<file path="config.mk">
export PLATFORM = asap7
export DESIGN_NAME = operand_fetch_unit
export DESIGN_NICKNAME = d
export VERILOG_FILES = /design/src/rtl/opfetch_pkg.sv /design/src/rtl/operand_sel.sv /design/src/rtl/operand_fetch_unit.sv
export SDC_FILE = /design/constraint.sdc
export NUM_CORES = 1
export LEC_CHECK = 0
export ABC_AREA = 1
export BUFFER_PORTS_ARGS = -buffer_cell BUFx2_ASAP7_75t_R
export CAP_MARGIN = 20
export CORE_ASPECT_RATIO = 0.5
export CORE_MARGIN = 1.2
export CORE_UTILIZATION = 55
export CORNER = TC
export CTS_CLUSTER_SIZE = 24
export DETAILED_ROUTE_END_ITERATION = 12
export PLACE_DENSITY = 0.77
export SYNTH_ARGS = -nofsm -noshare
export SYNTH_HDL_FRONTEND = slang
export SYNTH_SLANG_ARGS = --single-unit
</file>
<file path="constraint.sdc">
# times in ps, capacitances in fF
create_clock -name clk -period 330 [get_ports clk]
set_input_delay 33 -clock clk [delete_from_list [all_inputs] [get_ports clk]]
set_output_delay 33 -clock clk [all_outputs]
set_load 3 [all_outputs]
</file>
<file path="src/rtl/opfetch_pkg.sv">
// Shared encodings for the operand fetch unit: source selects and FSM states.
package opfetch_pkg;

  localparam logic [2:0] SRC_A    = 3'd0;
  localparam logic [2:0] SRC_B    = 3'd1;
  localparam logic [2:0] SRC_K    = 3'd2;
  localparam logic [2:0] SRC_ZERO = 3'd3;
  localparam logic [2:0] SRC_MEM  = 3'd4;

  localparam logic [1:0] ST_IDLE     = 2'd0;
  localparam logic [1:0] ST_CAPTURE  = 2'd1;
  localparam logic [1:0] ST_WAIT_MEM = 2'd2;
  localparam logic [1:0] ST_DONE     = 2'd3;

  function automatic logic is_mem(input logic [2:0] sel);
    return sel == SRC_MEM;
  endfunction

endpackage

</file>
<file path="src/rtl/operand_sel.sv">
// Combinational 5:1 operand source select; unused encodings and masked K give zero.
module operand_sel
  import opfetch_pkg::*;
#(
  parameter int unsigned W       = 8,
  parameter bit          ALLOW_K = 1'b1
) (
  input  logic [2:0]   i_sel,
  input  logic [W-1:0] i_a,
  input  logic [W-1:0] i_b,
  input  logic [W-1:0] i_k,
  input  logic [W-1:0] i_mem,
  output logic [W-1:0] o_op_c
);

  always_comb begin
    o_op_c = '0;
    case (i_sel)
      SRC_A:   o_op_c = i_a;
      SRC_B:   o_op_c = i_b;
      SRC_K:   o_op_c = ALLOW_K ? i_k : '0;
      SRC_MEM: o_op_c = i_mem;
      default: o_op_c = '0;
    endcase
  end

endmodule

</file>
<file path="src/rtl/operand_fetch_unit.sv">
// ALU operand fetch: captures sources on start, optionally reads memory with a
// timeout, and presents a registered operand pair over a valid/ready handshake.
module operand_fetch_unit
  import opfetch_pkg::*;
#(
  parameter int unsigned W         = 8,
  parameter int unsigned TIMEOUT   = 16,
  parameter bit          ALLOW_K_A = 1'b0
) (
  input  logic         clk,
  input  logic         rst_n,
  input  logic         start,
  input  logic [2:0]   sel_a,
  input  logic [2:0]   sel_b,
  input  logic [W-1:0] A,
  input  logic [W-1:0] B,
  input  logic [W-1:0] K,
  output logic         mem_req,
  input  logic         mem_valid,
  input  logic [W-1:0] mem_data,
  output logic [W-1:0] op_a,
  output logic [W-1:0] op_b,
  output logic         op_valid,
  input  logic         op_ready,
  output logic         busy,
  output logic         err
);

  localparam int unsigned CNT_W   = (TIMEOUT == 0) ? 1 : $clog2(TIMEOUT + 1);
  localparam int unsigned CNT_LIM = (TIMEOUT == 0) ? 0 : TIMEOUT - 1;
  localparam logic [CNT_W-1:0] CNT_MAX = '1;

  logic [1:0]       r_state, w_state_nxt;
  logic [2:0]       r_sel_a, w_sel_a_nxt;
  logic [2:0]       r_sel_b, w_sel_b_nxt;
  logic [W-1:0]     r_a, w_a_nxt;
  logic [W-1:0]     r_b, w_b_nxt;
  logic [W-1:0]     r_k, w_k_nxt;
  logic [CNT_W-1:0] r_cnt, w_cnt_nxt;
  logic [W-1:0]     r_op_a, w_op_a_nxt;
  logic [W-1:0]     r_op_b, w_op_b_nxt;
  logic             r_op_valid, w_op_valid_nxt;
  logic             r_mem_req, w_mem_req_nxt;
  logic             r_busy, w_busy_nxt;
  logic             r_err, w_err_nxt;

  logic [W-1:0]     w_mem_data;
  logic [W-1:0]     w_sel_a_op;
  logic [W-1:0]     w_sel_b_op;
  logic             w_timeout;

  // Memory contributes only on a valid beat; a timeout therefore yields zero for MEM operands.
  assign w_mem_data = (r_state == ST_WAIT_MEM && mem_valid) ? mem_data : '0;
  assign w_timeout  = (TIMEOUT != 0) && (r_cnt == CNT_W'(CNT_LIM));

  operand_sel #(.W(W), .ALLOW_K(ALLOW_K_A)) u_sel_a (
    .i_sel (r_sel_a),
    .i_a   (r_a),
    .i_b   (r_b),
    .i_k   (r_k),
    .i_mem (w_mem_data),
    .o_op_c(w_sel_a_op)
  );

  operand_sel #(.W(W), .ALLOW_K(1'b1)) u_sel_b (
    .i_sel (r_sel_b),
    .i_a   (r_a),
    .i_b   (r_b),
    .i_k   (r_k),
    .i_mem (w_mem_data),
    .o_op_c(w_sel_b_op)
  );

  always_comb begin
    w_state_nxt    = r_state;
    w_sel_a_nxt    = r_sel_a;
    w_sel_b_nxt    = r_sel_b;
    w_a_nxt        = r_a;
    w_b_nxt        = r_b;
    w_k_nxt        = r_k;
    w_cnt_nxt      = r_cnt;
    w_op_a_nxt     = r_op_a;
    w_op_b_nxt     = r_op_b;
    w_op_valid_nxt = r_op_valid;
    w_mem_req_nxt  = r_mem_req;
    w_err_nxt      = r_err;

    case (r_state)
      ST_IDLE: begin
        if (start) begin
          w_sel_a_nxt = sel_a;
          w_sel_b_nxt = sel_b;
          w_a_nxt     = A;
          w_b_nxt     = B;
          w_k_nxt     = K;
          w_err_nxt   = 1'b0;
          w_cnt_nxt   = '0;
          w_state_nxt = ST_CAPTURE;
        end
      end
      ST_CAPTURE: begin
        if (is_mem(r_sel_a) || is_mem(r_sel_b)) begin
          w_mem_req_nxt = 1'b1;
          w_cnt_nxt     = '0;
          w_state_nxt   = ST_WAIT_MEM;
        end else begin
          w_op_a_nxt     = w_sel_a_op;
          w_op_b_nxt     = w_sel_b_op;
          w_op_valid_nxt = 1'b1;
          w_state_nxt    = ST_DONE;
        end
      end
      ST_WAIT_MEM: begin
        // A data beat on the limit cycle still wins over the timeout.
        if (mem_valid || w_timeout) begin
          w_op_a_nxt     = w_sel_a_op;
          w_op_b_nxt     = w_sel_b_op;
          w_err_nxt      = !mem_valid;
          w_mem_req_nxt  = 1'b0;
          w_op_valid_nxt = 1'b1;
          w_state_nxt    = ST_DONE;
        end else if (r_cnt != CNT_MAX) begin
          w_cnt_nxt = r_cnt + CNT_W'(1);
        end
      end
      ST_DONE: begin
        if (op_ready) begin
          w_op_valid_nxt = 1'b0;
          w_state_nxt    = ST_IDLE;
        end
      end
      default: w_state_nxt = ST_IDLE;
    endcase

    w_busy_nxt = (w_state_nxt != ST_IDLE);
  end

  always_ff @(posedge clk or negedge rst_n) begin
    if (!rst_n) begin
      r_state    <= ST_IDLE;
      r_sel_a    <= '0;
      r_sel_b    <= '0;
      r_a        <= '0;
      r_b        <= '0;
      r_k        <= '0;
      r_cnt      <= '0;
      r_op_a     <= '0;
      r_op_b     <= '0;
      r_op_valid <= 1'b0;
      r_mem_req  <= 1'b0;
      r_busy     <= 1'b0;
      r_err      <= 1'b0;
    end else begin
      r_state    <= w_state_nxt;
      r_sel_a    <= w_sel_a_nxt;
      r_sel_b    <= w_sel_b_nxt;
      r_a        <= w_a_nxt;
      r_b        <= w_b_nxt;
      r_k        <= w_k_nxt;
      r_cnt      <= w_cnt_nxt;
      r_op_a     <= w_op_a_nxt;
      r_op_b     <= w_op_b_nxt;
      r_op_valid <= w_op_valid_nxt;
      r_mem_req  <= w_mem_req_nxt;
      r_busy     <= w_busy_nxt;
      r_err      <= w_err_nxt;
    end
  end

  assign mem_req  = r_mem_req;
  assign op_a     = r_op_a;
  assign op_b     = r_op_b;
  assign op_valid = r_op_valid;
  assign busy     = r_busy;
  assign err      = r_err;

endmodule

</file>
==> results.sh <==
export IMPL_fin_util_pct=71.61
export IMPL_p_leak_nw=41.82
export IMPL_htreeDepth=3
export IMPL_grt_max_degree=60
export IMPL_path_max_fanout=11
export IMPL_ys_seq_elements=57
export IMPL_clock_path_buffers=2
export IMPL_start_util_pct=57.36
export IMPL_cp_data_arrival_time_ps=339
export IMPL_drv_slew=0
export IMPL_clkTransAtPathRegs_ps=20
export IMPL_layout_drive_gt1_share_pct=28.90
export IMPL_yosys_area_share_xor_xnor_pct=0
export IMPL_drtIter0Drc=76
export IMPL_core_sq_um=86.43
export IMPL_p_seq_share_pct=30.8
export IMPL_num_nets_final=557
export IMPL_comb_power_share_pct=53.9
export IMPL_cts_sinks=57
export IMPL_worst_pin_slew_ps=261.0
export IMPL_critical_path_class="reg2reg"
export IMPL_cts_tree="done"
export IMPL_fmax_mhz=3350
export IMPL_first_pass_iters=4
export IMPL_die_x_microns=15.83
export IMPL_p_per_area_mw_per_mm2=20060
export IMPL_setup_ws_ps=31.46
export IMPL_hold_viol=0
export IMPL_power_mw=1.241
export IMPL_cap_violations=0
export IMPL_fill_cells=479
export IMPL_yosys_area_share_simple_pct=31.18
export IMPL_row_count=24
export IMPL_ctsResizeCount=0
export IMPL_synth_comb_area_leader="simple AND/OR/NAND/NOR gates"
export IMPL_numCtsBuffers=9
export IMPL_dp_hpwl_microns=696.3
export IMPL_clock_power_share_pct=15.3
export IMPL_chipHeight_microns=9.113
export IMPL_ant_nets=0
export IMPL_swShare_pct=44.78
export IMPL_diodes=0
export IMPL_yosysWarnings=1
export IMPL_ir_worst_vdd_v=0.005578
export IMPL_skew_ps=3.748
export IMPL_syn_area_sq_um=49.57
export IMPL_crit_path_end_kind="register"
export IMPL_gp_congestion=0.5500
export IMPL_grt_pass1_vias=3339
export IMPL_wl_per_cell_microns=1.686
export IMPL_vias=3517
export IMPL_drt_wl_total_microns=956
export IMPL_slew_headroom_pct=18.44
export IMPL_outcome="finished clean"
export IMPL_synth_cells=357
export IMPL_syn_area_per_cell_sq_um=0.1389
export IMPL_area_growth_syn_to_layout_pct=24.85
export IMPL_setup_viol=0
export IMPL_synth_fa_ha_area_share_pct=0
export IMPL_fin_setup_tns_ps=0
export IMPL_grt_pass1_wl_microns=1560
export IMPL_die_area_sq_um=144.2
export IMPL_clk_latency_ps=61
export IMPL_io_buffers=62
export IMPL_ys_seq_area_share_pct=43.59
export IMPL_rsz0062_at_grt="no"
export IMPL_p_int_mw=0.6854
export IMPL_drc=0
export IMPL_avgViaCountPerCell=6.203
export IMPL_gr_total_overflow=0
export IMPL_period_share_pct=90.47
export IMPL_cp_required_ps=371
export IMPL_p_switching_mw=0.5558
export IMPL_grt_total_usage_pct=8.807
export IMPL_cts_root_buf="BUFx4"
export IMPL_startpoint_type="register"
export IMPL_min_path_type="in2reg"
export IMPL_period_needed_ps=298.5
export IMPL_io_pins=63
export IMPL_pre_cts_ws_ps=32.80
export IMPL_synth_cell_types=28
export IMPL_synth_compound_area_share_pct=16.82
-- synthesized netlist by cell type --
cell type / number / share of area, %
TIEHIx1: 1 / 0.088
INVx3: 1 / 0.15
NAND3x1: 15 / 4.9
BUFx2: 12 / 1.8
INVx2: 1 / 0.12
AOI22x1: 7 / 2.1
NOR2x1: 57 / 10
AOI21x1: 3 / 0.71
OA21x2: 8 / 1.6
AND2x2: 1 / 0.18
DFFASRHQNx1: 57 / 44
AO22x1: 2 / 0.53
BUFx6f: 1 / 0.29
NAND3x2: 1 / 0.59
NOR2x2: 1 / 0.29
NAND2x1: 41 / 7.2
AND3x1: 11 / 1.9
BUFx3: 1 / 0.18
AO21x1: 34 / 6.0
NOR3x2: 1 / 0.59
OAI21x1: 25 / 5.9
OR4x1: 9 / 1.9
INVx1: 50 / 4.4
OR3x1: 1 / 0.18
NAND2x2: 11 / 3.2
INVx4: 2 / 0.35
BUFx12f: 2 / 1.1
OR2x2: 1 / 0.18
-- power by group through the flow --
| stage | Combinational [mW] | Sequential, mW | Clock, mW |
|---|---|---|---|
| final | 0.669 | 0.382 | 0.190 |
| after global placement | 0.656 | 0.387 | 0 |
| after floorplan | 0.582 | 0.379 | 0 |
| after global routing | 0.706 | 0.388 | 0.200 |
| after CTS | 0.670 | 0.383 | 0.192 |
| after detailed placement | 0.662 | 0.388 | 0 |
-- metal layers --
layer / GRT usage [%] / part of all wire, % / vias to the layer above / wire length [microns]
M3: 16.72 / 47 / 191 / 453
M5: 2.991 / 3.9 / 0 / 37
M4: 3.671 / 10 / 50 / 98
M1: - / - / 1393 / -
M2: 19.71 / 38 / 1883 / 366
M6: 0 / 0 / 0 / 0
M7: 0 / 0 / - / 0
-- cell families (layout without fill, tap and decap cells) --
logic type | after synthesis | count (layout)
and+or+nand+nor | 150 | 150
AOI/OAI and AO/OA | 79 | 79
buffers and inverters | 70 | 176
DFF | 57 | 57
other | 1 | 57
-- state kept, by name, summed over array words and instances (netlist names), 2 cells and up --
signal / cells
op_a: 8
op_b: 8
r_a: 8
r_b: 8
r_k: 8
r_cnt: 5
r_sel_a: 3
r_sel_b: 3
r_state: 2
-- worst paths after layout --
kind                             from         end  slack [ps]  depth (start not counted)
min reg2reg                  op_valid    op_valid          57                          1
min in group asynchronous       rst_n     mem_req          17                          1
min                          sel_a[2]  r_sel_a[2]           7                          3
max in group asynchronous       rst_n  r_sel_b[0]         254                          1
max                        r_state[1]     op_b[1]          31                          8
max reg2reg                r_state[1]     op_b[1]          31                          8
-- cell usage in the layout, fill, tap and decap left out --
cell         instances
OR4x1                9
INVx3                1
NOR2x1              57
OR3x1                1
OAI21x1             25
BUFx8                4
AO22x1               2
AO21x1              34
INVx4                2
NOR2x2               1
BUFx2               96
BUFx4                9
INVx1               50
TIEHIx1             57
INVx2                1
DFFASRHQNx1         57
NAND3x1             15
NAND3x2              1
OR2x2                1
NOR3x2               1
BUFx10               3
AND2x2               1
NAND2x2             11
AOI22x1              7
BUFx3               10
NAND2x1             41
AOI21x1              3
AND3x1              11
OA21x2               8
-- final cells by class --
type	count	area, sq um	share of cell area, %
multi-input combinational	229	23.79	38.45
sequential	57	21.61	34.91
timing repair buffer	106	8.004	12.93
inverter	54	2.493	4.028
tie	57	2.493	4.028
clock buffer	16	2.100	3.392
tap	48	1.400	2.261
-- stage by stage --
step           instances  instance area [sq um]  hold slack [ps]
2_1_floorplan        413                  52.02            11.84
3_3_place_gp         518                  57.39            51.14
3_5_place_dp         518                  57.39            50.26
4_1_cts              567                  61.89            4.816
5_1_grt              567                  61.89            1.760
6_report             567                  61.89            6.989
-- critical path, stage by stage (launching register included) --
cell and delay, ps:
DFFASRHQNx1 78, INVx2 26, NOR2x1 18, INVx1 22
NOR3x2 20, NOR2x2 35, BUFx3 50, NAND2x2 14
OAI21x1 9
-- timing repair --
| item | in CTS | in global routing |
|---|---|---|
| endpoints found under the hold margin | 32 | 0 |
| hold buffers | 33 | 0 |
| setup buffers | 0 | 0 |
(Power assumes the default switching activity.)
